**config.mk**
```make
export PLATFORM = ihp-sg13g2
export DESIGN_NAME = rv_debug_ctrl
export DESIGN_NICKNAME = d
export VERILOG_FILES = /design/src/rtl/rv_debug_ctrl.sv
export SDC_FILE = /design/constraint.sdc
export NUM_CORES = 1
export LEC_CHECK = 0
export ABC_AREA = 0
export BUFFER_PORTS_ARGS = -buffer_cell sg13g2_buf_2
export CORE_UTILIZATION = 35
export DETAILED_ROUTE_END_ITERATION = 12
export HOLD_SLACK_MARGIN = 0.1
export PLACE_DENSITY = 0.58
export SYNTH_ARGS = -nofsm -noshare
export SYNTH_HDL_FRONTEND = slang
export SYNTH_SLANG_ARGS = --single-unit
```
**constraint.sdc**
```tcl
create_clock -name clk -period 2.1 [get_ports clk]
set_input_delay 0.42 -clock clk [delete_from_list [all_inputs] [get_ports clk]]
set_output_delay 0.42 -clock clk [all_outputs]
set_load 0.005 [all_outputs]
```
**src/rtl/rv_debug_ctrl.sv**
```systemverilog
// rv_debug_ctrl: command/response debug port (halt, resume, N-step, reg/imem peek, status) for the Mini-RISC-V core
// Ports: clk/Rst (sync, active-low); cmd_valid/cmd_ready/cmd_op/cmd_arg command channel;
//        rsp_valid/rsp_ready/rsp_data/rsp_err response channel; core_halt stall out, core_retire pulse in;
//        reg_sel/reg_addr/reg_rdata register-file peek; imem_en/imem_addr/imem_rdata instruction-memory peek
module rv_debug_ctrl #(
   parameter int XLEN = 32,
   parameter int REG_AW = 5,
   parameter int IMEM_AW = 12,
   parameter int STEP_W = 8,
   parameter int DRAIN_CYCLES = 4,
   parameter int HALT_ON_RESET = 0
) (
   input  logic               clk,
   input  logic               Rst,
   input  logic               cmd_valid,
   output logic               cmd_ready,
   input  logic [2:0]         cmd_op,
   input  logic [XLEN-1:0]    cmd_arg,
   output logic               rsp_valid,
   input  logic               rsp_ready,
   output logic [XLEN-1:0]    rsp_data,
   output logic               rsp_err,
   output logic               core_halt,
   input  logic               core_retire,
   output logic [REG_AW-1:0]  reg_addr,
   output logic               reg_sel,
   input  logic [XLEN-1:0]    reg_rdata,
   output logic               imem_en,
   output logic [IMEM_AW-1:0] imem_addr,
   input  logic [XLEN-1:0]    imem_rdata
);
   localparam int DW = $clog2(DRAIN_CYCLES + 1);
   typedef enum logic [2:0] {RUN, DRAIN, HALTED, STEP, READ, CAPT, RESP} state_t;
   state_t state;
   logic [31:0] retire_cnt;
   logic [STEP_W-1:0] step_n, step_cnt;
   logic [XLEN-1:0] step_acc;
   logic [DW-1:0] drain_cnt;
   logic is_step, rd_imem, halted, unused;
   assign halted = state == HALTED;
   assign unused = ^{cmd_arg, retire_cnt[31:16]};
   function automatic logic [XLEN-1:0] status(input logic h);
      return XLEN'({retire_cnt[15:0], 15'd0, h});
   endfunction
   always_ff @(posedge clk) begin
      if (!Rst) begin
         state <= HALT_ON_RESET != 0 ? HALTED : RUN;
         core_halt <= HALT_ON_RESET != 0;
         cmd_ready <= 1'b1;
         rsp_valid <= 1'b0;
         rsp_data <= '0;
         rsp_err <= 1'b0;
         reg_sel <= 1'b0;
         reg_addr <= '0;
         imem_en <= 1'b0;
         imem_addr <= '0;
         retire_cnt <= '0;
         step_n <= '0;
         step_cnt <= '0;
         step_acc <= '0;
         drain_cnt <= '0;
         is_step <= 1'b0;
         rd_imem <= 1'b0;
      end else begin
         retire_cnt <= retire_cnt + 32'(core_retire);
         case (state)
            RUN, HALTED: if (cmd_valid && cmd_ready) begin
               // default is an immediate response; multi-cycle ops override below
               cmd_ready <= 1'b0;
               rsp_valid <= 1'b1;
               rsp_err <= 1'b0;
               rsp_data <= '0;
               state <= RESP;
               case (cmd_op)
                  3'd0: if (halted) rsp_data <= status(1'b1);
                  else begin
                     core_halt <= 1'b1;
                     rsp_valid <= 1'b0;
                     is_step <= 1'b0;
                     drain_cnt <= DW'(DRAIN_CYCLES - 1);
                     state <= DRAIN;
                  end
                  3'd1: begin
                     core_halt <= 1'b0;
                     rsp_data <= status(1'b0);
                  end
                  3'd2: if (!halted) rsp_err <= 1'b1;
                  else if (cmd_arg[STEP_W-1:0] != '0) begin
                     rsp_valid <= 1'b0;
                     core_halt <= 1'b0;
                     step_n <= cmd_arg[STEP_W-1:0];
                     step_cnt <= '0;
                     step_acc <= '0;
                     is_step <= 1'b1;
                     state <= STEP;
                  end
                  3'd3, 3'd4: if (!halted) rsp_err <= 1'b1;
                  else begin
                     rsp_valid <= 1'b0;
                     rd_imem <= cmd_op[2];
                     reg_sel <= !cmd_op[2];
                     imem_en <= cmd_op[2];
                     if (cmd_op[2]) imem_addr <= cmd_arg[IMEM_AW-1:0];
                     else reg_addr <= cmd_arg[REG_AW-1:0];
                     state <= READ;
                  end
                  3'd5: rsp_data <= status(halted);
                  default: rsp_err <= 1'b1;
               endcase
            end
            STEP: if (core_retire) begin
               step_cnt <= step_cnt + STEP_W'(1);
               step_acc <= step_acc + XLEN'(1);
               if (step_cnt + STEP_W'(1) == step_n) begin
                  core_halt <= 1'b1;
                  drain_cnt <= DW'(DRAIN_CYCLES - 1);
                  state <= DRAIN;
               end
            end
            DRAIN: begin
               // in-flight instructions still retire while draining and count toward the step result
               step_acc <= step_acc + XLEN'(core_retire);
               if (drain_cnt == '0) begin
                  rsp_valid <= 1'b1;
                  rsp_err <= 1'b0;
                  rsp_data <= is_step ? step_acc + XLEN'(core_retire) : status(1'b1);
                  state <= RESP;
               end else drain_cnt <= drain_cnt - DW'(1);
            end
            READ: begin
               reg_sel <= 1'b0;
               imem_en <= 1'b0;
               state <= CAPT;
            end
            CAPT: begin
               rsp_data <= rd_imem ? imem_rdata : reg_rdata;
               rsp_valid <= 1'b1;
               rsp_err <= 1'b0;
               state <= RESP;
            end
            RESP: if (rsp_ready) begin
               rsp_valid <= 1'b0;
               cmd_ready <= 1'b1;
               state <= core_halt ? HALTED : RUN;
            end
            default: state <= RUN;
         endcase
      end
   end
endmodule

```
Word-level counts from Yosys, hierarchy flattened
Cells that the tools add are included.
{ "word_totals": {"out_inout_bits": 55, "input_bits": 104, "word_cells": 159, "register_bits": 143} }
{ "classes": {"n_eq_ne": 31, "n_reduce_logical": 31, "n_bitwise": 1, "add_sub_neg": 5, "n_mux": 74} }
{ "ops": {"columns": ["cell", "count"], "rows": [
  ["$mux 32", 10],
  ["$pmux 32 s3", 3],
  ["$add 32x1->32", 2],
  ["$mux 3", 14],
  ["$mux 8", 5],
  ["$add 32x1->32 const B", 1],
  ["$mux 1", 26],
  ["$ne 2x2->1 const B", 13],
  ["$reduce_and 5->1", 4],
  ["$pmux 3 s3", 2],
  ["$pmux 3 s6", 1],
  ["$reduce_and 6->1", 3],
  ["$pmux 8 s2", 1],
  ["$eq 3x3->1 const B", 5],
  ["$eq 3x2->1 const B", 4],
  ["$pmux 1 s2", 6],
  ["$reduce_and 4->1", 3],
  ["$logic_not 3->1", 3],
  ["$ne 3x3->1 const B", 3],
  ["$pmux 1 s3", 3],
  ["$add 8x1->8 const B", 1],
  ["$eq 8x8->1", 1],
  ["$reduce_and 8->1", 1],
  ["$reduce_bool 2->1", 4],
  ["16 further kinds", 23]
]} }

Logic depth before layout (Yosys ltp)
Gate-level depths: netlist (run 1).
{ "logic_depth": {"depth_word": 6, "mapped_depth": 10, "mapped_depth_nobuf": 6} }

Worst setup path before layout (run 1)
Ideal clock, no wire load.
{ "synth_path": {"path_kind": "input to register", "start": "input core_retire", "end": "register retire_cnt[15]", "t_arrival_ps": 1405, "path_slack_ps": 573, "path_buffers": 1, "cell_stages": 7, "required_time_ps": 1978, "setup_ps": 122, "cell_sequence": "buf_2 nand3_1 nor4_1 and4_1 nand3_1 xor2_1 nor2_1"} }
{ "synth_via": {"elab_chain_len": 1} }
{ "synth_rtl": {"columns": ["item", "line_no", "source"], "rows": [
  ["start, declared", "24", "input logic core_retire,"],
  ["$add 32x1->32", "65", "retire_cnt <= retire_cnt + 32'(core_retire);"],
  ["end signal, assigned", "65", null],
  ["end, declared", "35", "logic [31:0] retire_cnt;"]
]} }
No other way between the ends.
A chain may end at the register's enable or synchronous reset.

Worst setup path in the final report (run 1)
{ "layout_path": {"start": "register state[1]", "end": "register step_acc[27]"} }
{ "layout_via": {"elab_chain_len": 4, "elab_cells_between_ends": 13, "classes_between": "eq/ne (8); mux (1); reduce/logical (4)"} }
{ "layout_rtl": {"columns": ["item", "line_no", "source"], "rows": [
  ["start, declared", "34", "state_t state;"],
  ["start signal, assigned", "47", "state <= HALT_ON_RESET != 0 ? HALTED : RUN;"],
  ["start signal, assigned", "144", "state <= core_halt ? HALTED : RUN;"],
  ["$eq 3x2->1 / $logic_not 3->1 (equally long branches)", "40, 66", null],
  ["$reduce_or 2->1", "66", "case (state)"],
  ["$ne 2x2->1 (no source line) / $reduce_bool 3->1 (equally long branches)", null, null],
  ["$reduce_and 6->1 (no source line)", null, null],
  ["end signal, assigned", "113", "step_acc <= step_acc + XLEN'(1);"],
  ["end signal, assigned", "122", "step_acc <= step_acc + XLEN'(core_retire);"],
  ["end, declared", "37", "logic [XLEN-1:0] step_acc;"]
]} }
Several ways; a longest one is shown, not always the timed one.

==> metrics, run 1 <==
Yosys warning count 1; RSZ-0062 raised after global routing false; clock tree buffer depth 3; setup TNS 0 ns; CP Max Fanout 8; Diodes inserted 0; worst slew pin tran 0.5704 ns; commonest cells in the netlist dfrbpq_1, o21ai_1, nor2_1; CTS H-tree depth 5; largest net degree at the start of global routing 17; hold-fix buffers at CTS 0; failing checks max-fanout violations; top achievable clock speed 521.4 MHz; flops & latches, synth 127; core area 42620 um^2; Starting Density 0.3589; Synth Instances 1015; DP Area 17280 um^2; GPL Wtd Cong 0.5357; Overall Power 8.385 mW; first-pass GRT wire length 56.79 mm; synth unique cells 35; num tapcells 0; Finish-stage setup viols 0; synth top area cells dfrbpq_1, mux2_1, o21ai_1; Max-Slew Margin vs Limit 0.7725; synthesis-to-layout area growth 22.81%; Final period util 0.9133; Sw Ratio 0.2289; Post-DP HPWL 29.37 mm; # port buffers 138; Core Util, Final 0.4408; worst skew pair latency 0.37 ns; most common cell in the netlist dfrbpq_1; hold crit path type primary input to register; Metal2 WL 18.33 mm; WL/cell 27.81 um; Mapped Area 15300 um^2; final net count 1443; Die Wd 244.1 um; type of origin of the critical path register; Inst Count DP 1288; post-route antenna net violation count 0; VDD IR-drop max 7912 uV; I/O pins 159; Metal3 WL post-DR 17.91 mm; Routed WL 37.21 mm; via/cell ratio 6.049; leading area contributor after synthesis dfrbpq_1; Final WS setup 0.1821 ns; TritonCTS clock tree built; Slew Limit Fails 0; Clock Root Buffer buf_8; via count 8093; top cell type's share of synthesized area 0.4067; kind of critical path register to register; Post-Syn Area per Cell 15.07 um^2; Layout Cells excl Fill 1338; minimum hold slack 0.2774 ns; Fillers 2639; sequential share of the synthesized area 0.4067; initial antenna violation count 0; total CTS buffers 49; sequential power share 0.449; FP Rows 54; vias in the first global route 8320; Leak 1575 nW; Metal4 wire length 928 um; Final Hold Vio Count 0; minimum clock period 1.918 ns; Synth Flop Type dfrbpq_1; layout cell share with drive strength beyond 1 0.1502; pins over their fanout limit 1; Die Footprint 59570 um^2; Clock Power Share 0.380; Setup Fix Bufs, Post-CTS 0; setup slack at placement 0.1533 ns; GRT overflow 0; Pre-Repair DR Iteration Count 5; Tot GR Track Use 0.08256; drt initial violations 471; drt drc 0; Die Y 244.1 um; Max-cap violations 0; Cell Int Power 6.464 mW; Comb pwr share 0.170; post-cts resize count 0; pwr dens 446.3 nW/um^2; count of clock tree sinks 127; Critical Path AT 2.15 ns; Worst Path Required 2.34 ns; status finished with violations; Finished Cell Area 18790 um^2; Clock Skews 0.009919 ns; CP Capture Type register; Worst-path clk slew 0.02 ns; Sw Pwr 1.919 mW
[final timing paths]
path / start / endpoint / slack (ns) / cells after the start
worst min-delay path: cmd_op[2] / imem_en / 0.28 / 3
worst max register to register: state[1] / step_acc[27] / 0.18 / 9
worst max-delay path: state[1] / step_acc[27] / 0.18 / 9
worst min register to register: imem_en / imem_en / 0.31 / 2
[cells by family after synthesis]
logic type | share of synthesized area
mux | 0.06287
xor+xnor | 0.04650
buf+inv | 0.08066
simple gates | 0.2264
compound gates | 0.1763
other cells | 0.0004745
flops | 0.4067
[registers in the layout, summed over array words and instances (netlist names), 3 cells and up]
register and count:
rsp_data 32, step_acc 32, retire_cnt 16, imem_addr 12, step_cnt 8, step_n 8, reg_addr 5, drain_cnt 3
state 3
[cell type report]
type                            instances  area (um^2)  area share
Clock inverter                          1        5.443   0.0002897
Multi-Input combinational cell        748         7835      0.4170
Tie cell                              127        921.7     0.04906
Inverter                               31        170.6    0.009079
Clock buffer                           49         1504     0.08007
Sequential cell                       127         6222      0.3312
Timing Repair Buffer                  255         2128      0.1133
[metal layers]
layer / global-route usage / up-vias / share of wire
Metal1: - / 4213 / -
Metal2: 0.1881 / 3702 / 0.49
Metal3: 0.1451 / 174 / 0.48
Metal4: 0.0006579 / 4 / 0.025
Metal5: 0 / - / 0.0010
[layout by cell type (no fill, tap or decap), types with 30 or more instances in the layout]
cell      netlist  layout
nand2_1        51      51
nand3_1        51      51
inv_1          30      31
a22oi_1        32      32
buf_8           8      34
tiehi           1     127
buf_1          70     110
and2_1         49      49
a21oi_1        86      86
nor2_1         87      87
xnor2_1        30      30
buf_2          24     144
a221oi_1       32      32
dfrbpq_1      127     127
o21ai_1       105     105
mux2_1         53      53
[power groups by stage]
stage | clock network, mW | registers, mW | logic (mW)
2_1_floorplan | 0 | 3.76 | 0.872
5_1_grt | 3.36 | 3.79 | 1.59
6_report | 3.19 | 3.77 | 1.43
3_5_place_dp | 0 | 3.80 | 1.41
4_1_cts | 3.23 | 3.77 | 1.42
3_3_place_gp | 0 | 3.79 | 1.41
[worst max-delay path: stages, from the launching register on]
cell and delay (ns):
dfrbpq_1 0.25, buf_1 0.20, inv_1 0.15, a21o_1 0.15
a221oi_1 0.19, buf_2 0.18, buf_1 0.21, nand2_1 0.23
o21ai_1 0.15, a21oi_1 0.08
(Power assumes the default switching activity.)
==> run 2: changes to the inputs <==
RECOVER_POWER = 25   (was unset)
==> run 2 against run 1 <==
Effect of this change: the flow still finishes with violations (max-fanout violations); clock skew about the same; sequential share of layout area up 0.13 points; critical path depth unchanged; largest cell class unchanged; highest routed layer unchanged.
==> metrics, run 2 (synthesized netlist as in run 1, its figures left out) <==
status finished with violations; failing checks max-fanout violations; Starting Density 0.3589 (unchanged); post-route antenna net violation count 0 (unchanged); area occupied by multi-input gates 7835 um^2 (unchanged); Metal3 Use GR 0.1451 (unchanged); largest net degree at the start of global routing 17 (unchanged); most common cell after layout, fill and taps aside buf_1; drt initial violations 459 (-2.5%); Metal2 usage 0.1881 (unchanged); Layout Cells excl Fill 1338 (unchanged); Fillers 2650 (+0.42%); post-cts resize count 0 (unchanged); hold crit path type primary input to register; layout cell share with drive strength beyond 1 0.1203 (-0.02990); reg2reg end step_acc[27]; kind of critical path register to register; count of clock tree sinks 127 (unchanged); FF/Latch Area 6222 um^2 (unchanged); first-pass GRT wire length 56.79 mm (unchanged); worst hold start cmd_op[2]; CP Max Fanout 8 (unchanged); pins over their fanout limit 1 (unchanged); Metal3 WL post-DR 17.99 mm (+0.49%); Clock Skews 0.009983 ns (+0.00006400 ns); Die Footprint 59570 um^2 (unchanged); most frequent cells in the layout buf_1, dfrbpq_1, tiehi; Worst R2R Path Depth 9 (unchanged); drt drc 0 (unchanged); Leak 1575 nW (about the same); GPL Wtd Cong 0.5357 (unchanged); Hold Crit Depth 3 (unchanged); Max-cap violations 0 (unchanged); largest registers rsp_data: 32 flops, step_acc: 32 flops, retire_cnt: 16 flops; Inst Count DP 1288 (unchanged); I/O pins 159 (unchanged); CP Capture Type register; initial antenna violation count 0 (unchanged); reg2reg start state[1]; final net count 1443 (unchanged); GRT overflow 0 (unchanged); type of origin of the critical path register; Worst Path Required 2.34 ns (about the same); WL/cell 27.80 um (about the same); worst slew pin tran 0.5732 ns (+0.002813 ns); Pre-Repair DR Iteration Count 5 (unchanged); RSZ-0062 raised after global routing false; Die Y 244.1 um (unchanged); setup TNS 0 ns (unchanged); Min-Delay Endpoint imem_en; Final Hold Vio Count 0 (unchanged); pwr dens 446.3 nW/um^2 (about the same); vias in the first global route 8320 (unchanged); top achievable clock speed 516.3 MHz (-0.98%); Finish-stage setup viols 0 (unchanged); via count 8100 (+0.086%); total CTS buffers 49 (unchanged); Tot GR Track Use 0.08256 (unchanged); worst reg2reg setup slack 0.16 ns (-0.02 ns); worst skew pair latency 0.37 ns (about the same); via/cell ratio 6.054 (about the same); FP Rows 54 (unchanged); Clock Root Buffer buf_8; Metal4 wire length 801 um (-14%); Metal2 WL 18.37 mm (+0.19%); Post-DP HPWL 29.37 mm (unchanged); Die Wd 244.1 um (unchanged); Critical Path AT 2.17 ns (+0.02 ns); Final period util 0.9224 (+0.009057); VDD IR-drop max 7929 uV (+0.22%); Setup Fix Bufs, Post-CTS 0 (unchanged); Slew Limit Fails 0 (unchanged); Worst-path clk slew 0.03 ns (about the same); grt Metal4 use 0.0006579 (unchanged); minimum clock period 1.937 ns (+0.01902 ns); TritonCTS clock tree built; GRT Max-Usage Layer Metal2; # port buffers 138 (unchanged); synthesis-to-layout area growth 22.33%; num tapcells 0 (unchanged); hold-fix buffers at CTS 0 (unchanged); Max-Slew Margin vs Limit 0.7714 (-0.001122); clock tree buffer depth 3 (unchanged); Diodes inserted 0 (unchanged); Routed WL 37.19 mm (about the same); CTS H-tree depth 5 (unchanged); core area 42620 um^2 (unchanged)
-- run 2: report_power, final --
group	switching, mW	internal, mW	total (mW)
clock network	0.935	2.26	3.19
logic	0.869	0.524	1.39
registers	0.117	3.65	3.77
total	1.92	6.43	8.35
-- run 2: area by class of cell --
type	instances	area share
clock buffer	49	0.08038
inverter	31	0.009114
tie	127	0.04925
timing repair buffer	255	0.1099
sequential	127	0.3325
multi-input combinational	748	0.4187
clock inverter	1	0.0002909
-- run 2: layer usage --
| layer | share of wire | up-vias |
|---|---|---|
| Metal1 | - | 4214 |
| Metal2 | 0.49 | 3740 |
| Metal3 | 0.48 | 144 |
| Metal4 | 0.022 | 2 |
| Metal5 | 0.00086 | - |
-- run 2: worst max-delay path by stage --
stage                     start              to  slack [ns]  cells after the start
global placement     cmd_arg[2]    step_acc[31]        0.17                      6
floorplan           core_retire  retire_cnt[15]        0.57                      7
global route           state[1]    step_acc[25]        0.06                      9
CTS                    state[1]    step_acc[27]        0.20                      9
finish                 state[1]    step_acc[27]        0.16                      9
detailed placement   cmd_arg[2]    step_acc[31]        0.15                      6
-- run 2: metrics by stage --
| step | instance area (um^2) | util | setup slack [ns] | total power [mW] | hold slack [ns] |
|---|---|---|---|---|---|
| after global routing | 18710 | 0.4391 | 0.05543 | 8.705 | 0.2556 |
| final | 18710 | 0.4391 | 0.1630 | 8.352 | 0.2767 |
| after floorplan | 16210 | - | 0.5730 | 4.628 | 0.2860 |
| after global placement | 17280 | 0.4054 | 0.1687 | 5.201 | 0.2953 |
| after detailed placement | 17280 | 0.4054 | 0.1533 | 5.206 | 0.2963 |
| after CTS | 18790 | 0.4408 | 0.2034 | 8.418 | 0.2442 |
-- run 2: worst max-delay path, cell delays in order, from the launching register on --
cell and delay, ns:
dfrbpq_1 0.25, buf_1 0.21, inv_1 0.15, a21o_1 0.15, a221oi_1 0.19, buf_2 0.18, buf_1 0.20, nand2_1 0.24
o21ai_1 0.15, a21oi_1 0.08
==> run 3: changes to the inputs <==
PLACE_DENSITY = 0.6   (was 0.58)
clock period = 1.77 ns   (was 2.1 ns; I/O delays follow)
==> run 3 against run 2 <==
Effect of this change: the flow still finishes with violations (max-fanout violations); final area is 2.1% higher; flip-flop and latch count stayed put; clock power is 19% higher; wire length is 1.7% higher; clock skew hardly changed; critical path type unchanged; largest power group unchanged.
==> metrics, run 3 (synthesized netlist as in run 1, its figures left out) <==
Clock Skews 0.01004 ns (+0.00005501 ns); CTS H-tree depth 5 (unchanged); first-pass GRT wire length 57.96 mm (+2.1%); Metal3 WL post-DR 18.16 mm (+0.93%); count of clock tree sinks 127 (unchanged); Starting Density 0.3589 (unchanged); clock tree buffer depth 3 (unchanged); vias in the first global route 8444 (+1.5%); core area 42620 um^2 (unchanged); drt drc 0 (unchanged); Comb pwr share 0.171 (+0.004); num tapcells 0 (unchanged); type of origin of the critical path register; VDD IR-drop max 8092 uV (+2.1%); TritonCTS clock tree built; largest net degree at the start of global routing 17 (unchanged); Die Y 244.1 um (unchanged); minimum hold slack 0.2218 ns (-0.05484 ns); status finished with violations; I/O pins 159 (unchanged); hold crit path type primary input to register; drt initial violations 499 (+8.7%); largest registers rsp_data: 32 flops, step_acc: 32 flops, retire_cnt: 16 flops; Diodes inserted 0 (unchanged); Worst-path clk slew 0.03 ns (about the same); Top Metal Used Metal5; sequential power share 0.448 (-0.003); Die Wd 244.1 um (unchanged); CP Capture Type register; worst path bufs/invs 1 (-3); worst skew pair latency 0.37 ns (about the same); WL/cell 27.56 um (-0.86%); Finish-stage setup viols 0 (unchanged); Sw Pwr 2.303 mW (+20%); crit path from step_acc[8]; top achievable clock speed 611.4 MHz (+18%); worst reg2reg setup slack 0.13 ns (-0.03 ns); Metal2 WL 18.43 mm (+0.34%); post-route antenna net violation count 0 (unchanged); RSZ-0062 raised after global routing false; worst slew pin tran 0.4627 ns (-0.1105 ns); Post-DP HPWL 30.17 mm (+2.7%); Tot GR Track Use 0.08438 (+0.001819); most frequent cells in the layout buf_1, dfrbpq_1, tiehi; CP endpoint rsp_data[25]; reg2reg end rsp_data[25]; layout cell share with drive strength beyond 1 0.1289 (+0.008586); kind of critical path register to register; pins over their fanout limit 1 (unchanged); delay-heaviest family, CP simple AND/OR/NAND/NOR gates; via count 8243 (+1.8%); Pre-Repair DR Iteration Count 7 (+2); Core Util, Final 0.4483 (+0.009196); Worst R2R Path Depth 7 (-2); pwr dens 523.2 nW/um^2 (+17%); instance count on the critical path 7 (-2); Die Footprint 59570 um^2 (unchanged); GRT overflow 0 (unchanged); CP cell instances nand3_1 > buf_1 > nor4_1 > nand4_1 > o21ai_1 > a21o_1 > a21oi_1; Max-cap violations 0 (unchanged); slowest stage delay, CP 0.32 ns (+0.07 ns); Overall Power 9.995 mW (+20%); most common cell after layout, fill and taps aside buf_1; hold-fix buffers at CTS 0 (unchanged); Cell Int Power 7.691 mW (+20%); reg2reg start step_acc[8]; Clock Power Share 0.381 (about the same); Sw Ratio 0.2304 (+0.0003741); via/cell ratio 6.004 (-0.83%); Metal4 wire length 1.236 mm (+54%); Routed WL 37.84 mm (+1.7%); Final period util 0.9240 (+0.001669); failing checks max-fanout violations; Leak 1561 nW (-0.90%); initial antenna violation count 0 (unchanged); setup TNS 0 ns (unchanged); final net count 1478 (+2.4%); Max-Slew Margin vs Limit 0.8155 (+0.04408); GPL Wtd Cong 0.5531 (+3.2%); CP Max Fanout 5 (-3); CP max-delay cell nor4_1; synthesis-to-layout area growth 24.90%; Critical Path AT 1.88 ns (-0.29 ns); FP Rows 54 (unchanged); Worst Path Required 2.02 ns (-0.32 ns); minimum clock period 1.636 ns (-0.3014 ns); total CTS buffers 49 (unchanged); Final Hold Vio Count 0 (unchanged); # port buffers 138 (unchanged); Clock Root Buffer buf_8; Slew Limit Fails 0 (unchanged)
## run 3: area by class of cell
class	instances	area [um^2]
clock inverter	1	5.443
tie	127	921.7
multi-input combinational	748	7835
sequential	127	6222
timing repair buffer	290	2448
fill	2626	23510
inverter	31	170.6
clock buffer	49	1504
## run 3: per-stage QoR
step,worst slack (ns),area [um^2],cells
3_5_place_dp,0.02138,17660,1322
2_1_floorplan,0.2921,16210,1141
6_report,0.1345,19110,1373
5_1_grt,0.003079,19110,1373
4_1_cts,0.1171,19170,1372
3_3_place_gp,0.04030,17660,1322
## run 3: worst min path at each step
stage / startpoint / cells past startpoint / to / slack [ns]
global route: Rst / 2 / step_n[0] / 0.21
CTS: Rst / 2 / step_n[1] / 0.20
global placement: imem_en / 2 / imem_en / 0.29
finish: Rst / 2 / step_n[0] / 0.22
detailed placement: imem_en / 2 / imem_en / 0.30
floorplan: imem_en / 2 / imem_en / 0.29
## run 3: power by group through the flow
| stage | clock, mW | sequential (mW) | combinational, mW |
|---|---|---|---|
| after floorplan | 0 | 4.46 | 1.03 |
| after global placement | 0 | 4.51 | 1.72 |
| after detailed placement | 0 | 4.52 | 1.73 |
| after CTS | 3.84 | 4.49 | 1.74 |
| after global routing | 3.99 | 4.51 | 1.91 |
| final | 3.81 | 4.48 | 1.71 |
## run 3: routing by layer
layer / global-route usage / vias up
Metal2: 0.1936 / 3717
Metal5: 0 / -
Metal1: - / 4295
Metal4: 0.0008773 / 4
Metal3: 0.1470 / 227
## run 3: what timing repair did
| action | CTS | global route |
|---|---|---|
| resized for setup | 0 | 0 |
| setup endpoints to repair | 0 | 9 |
| setup buffers | 0 | 1 |
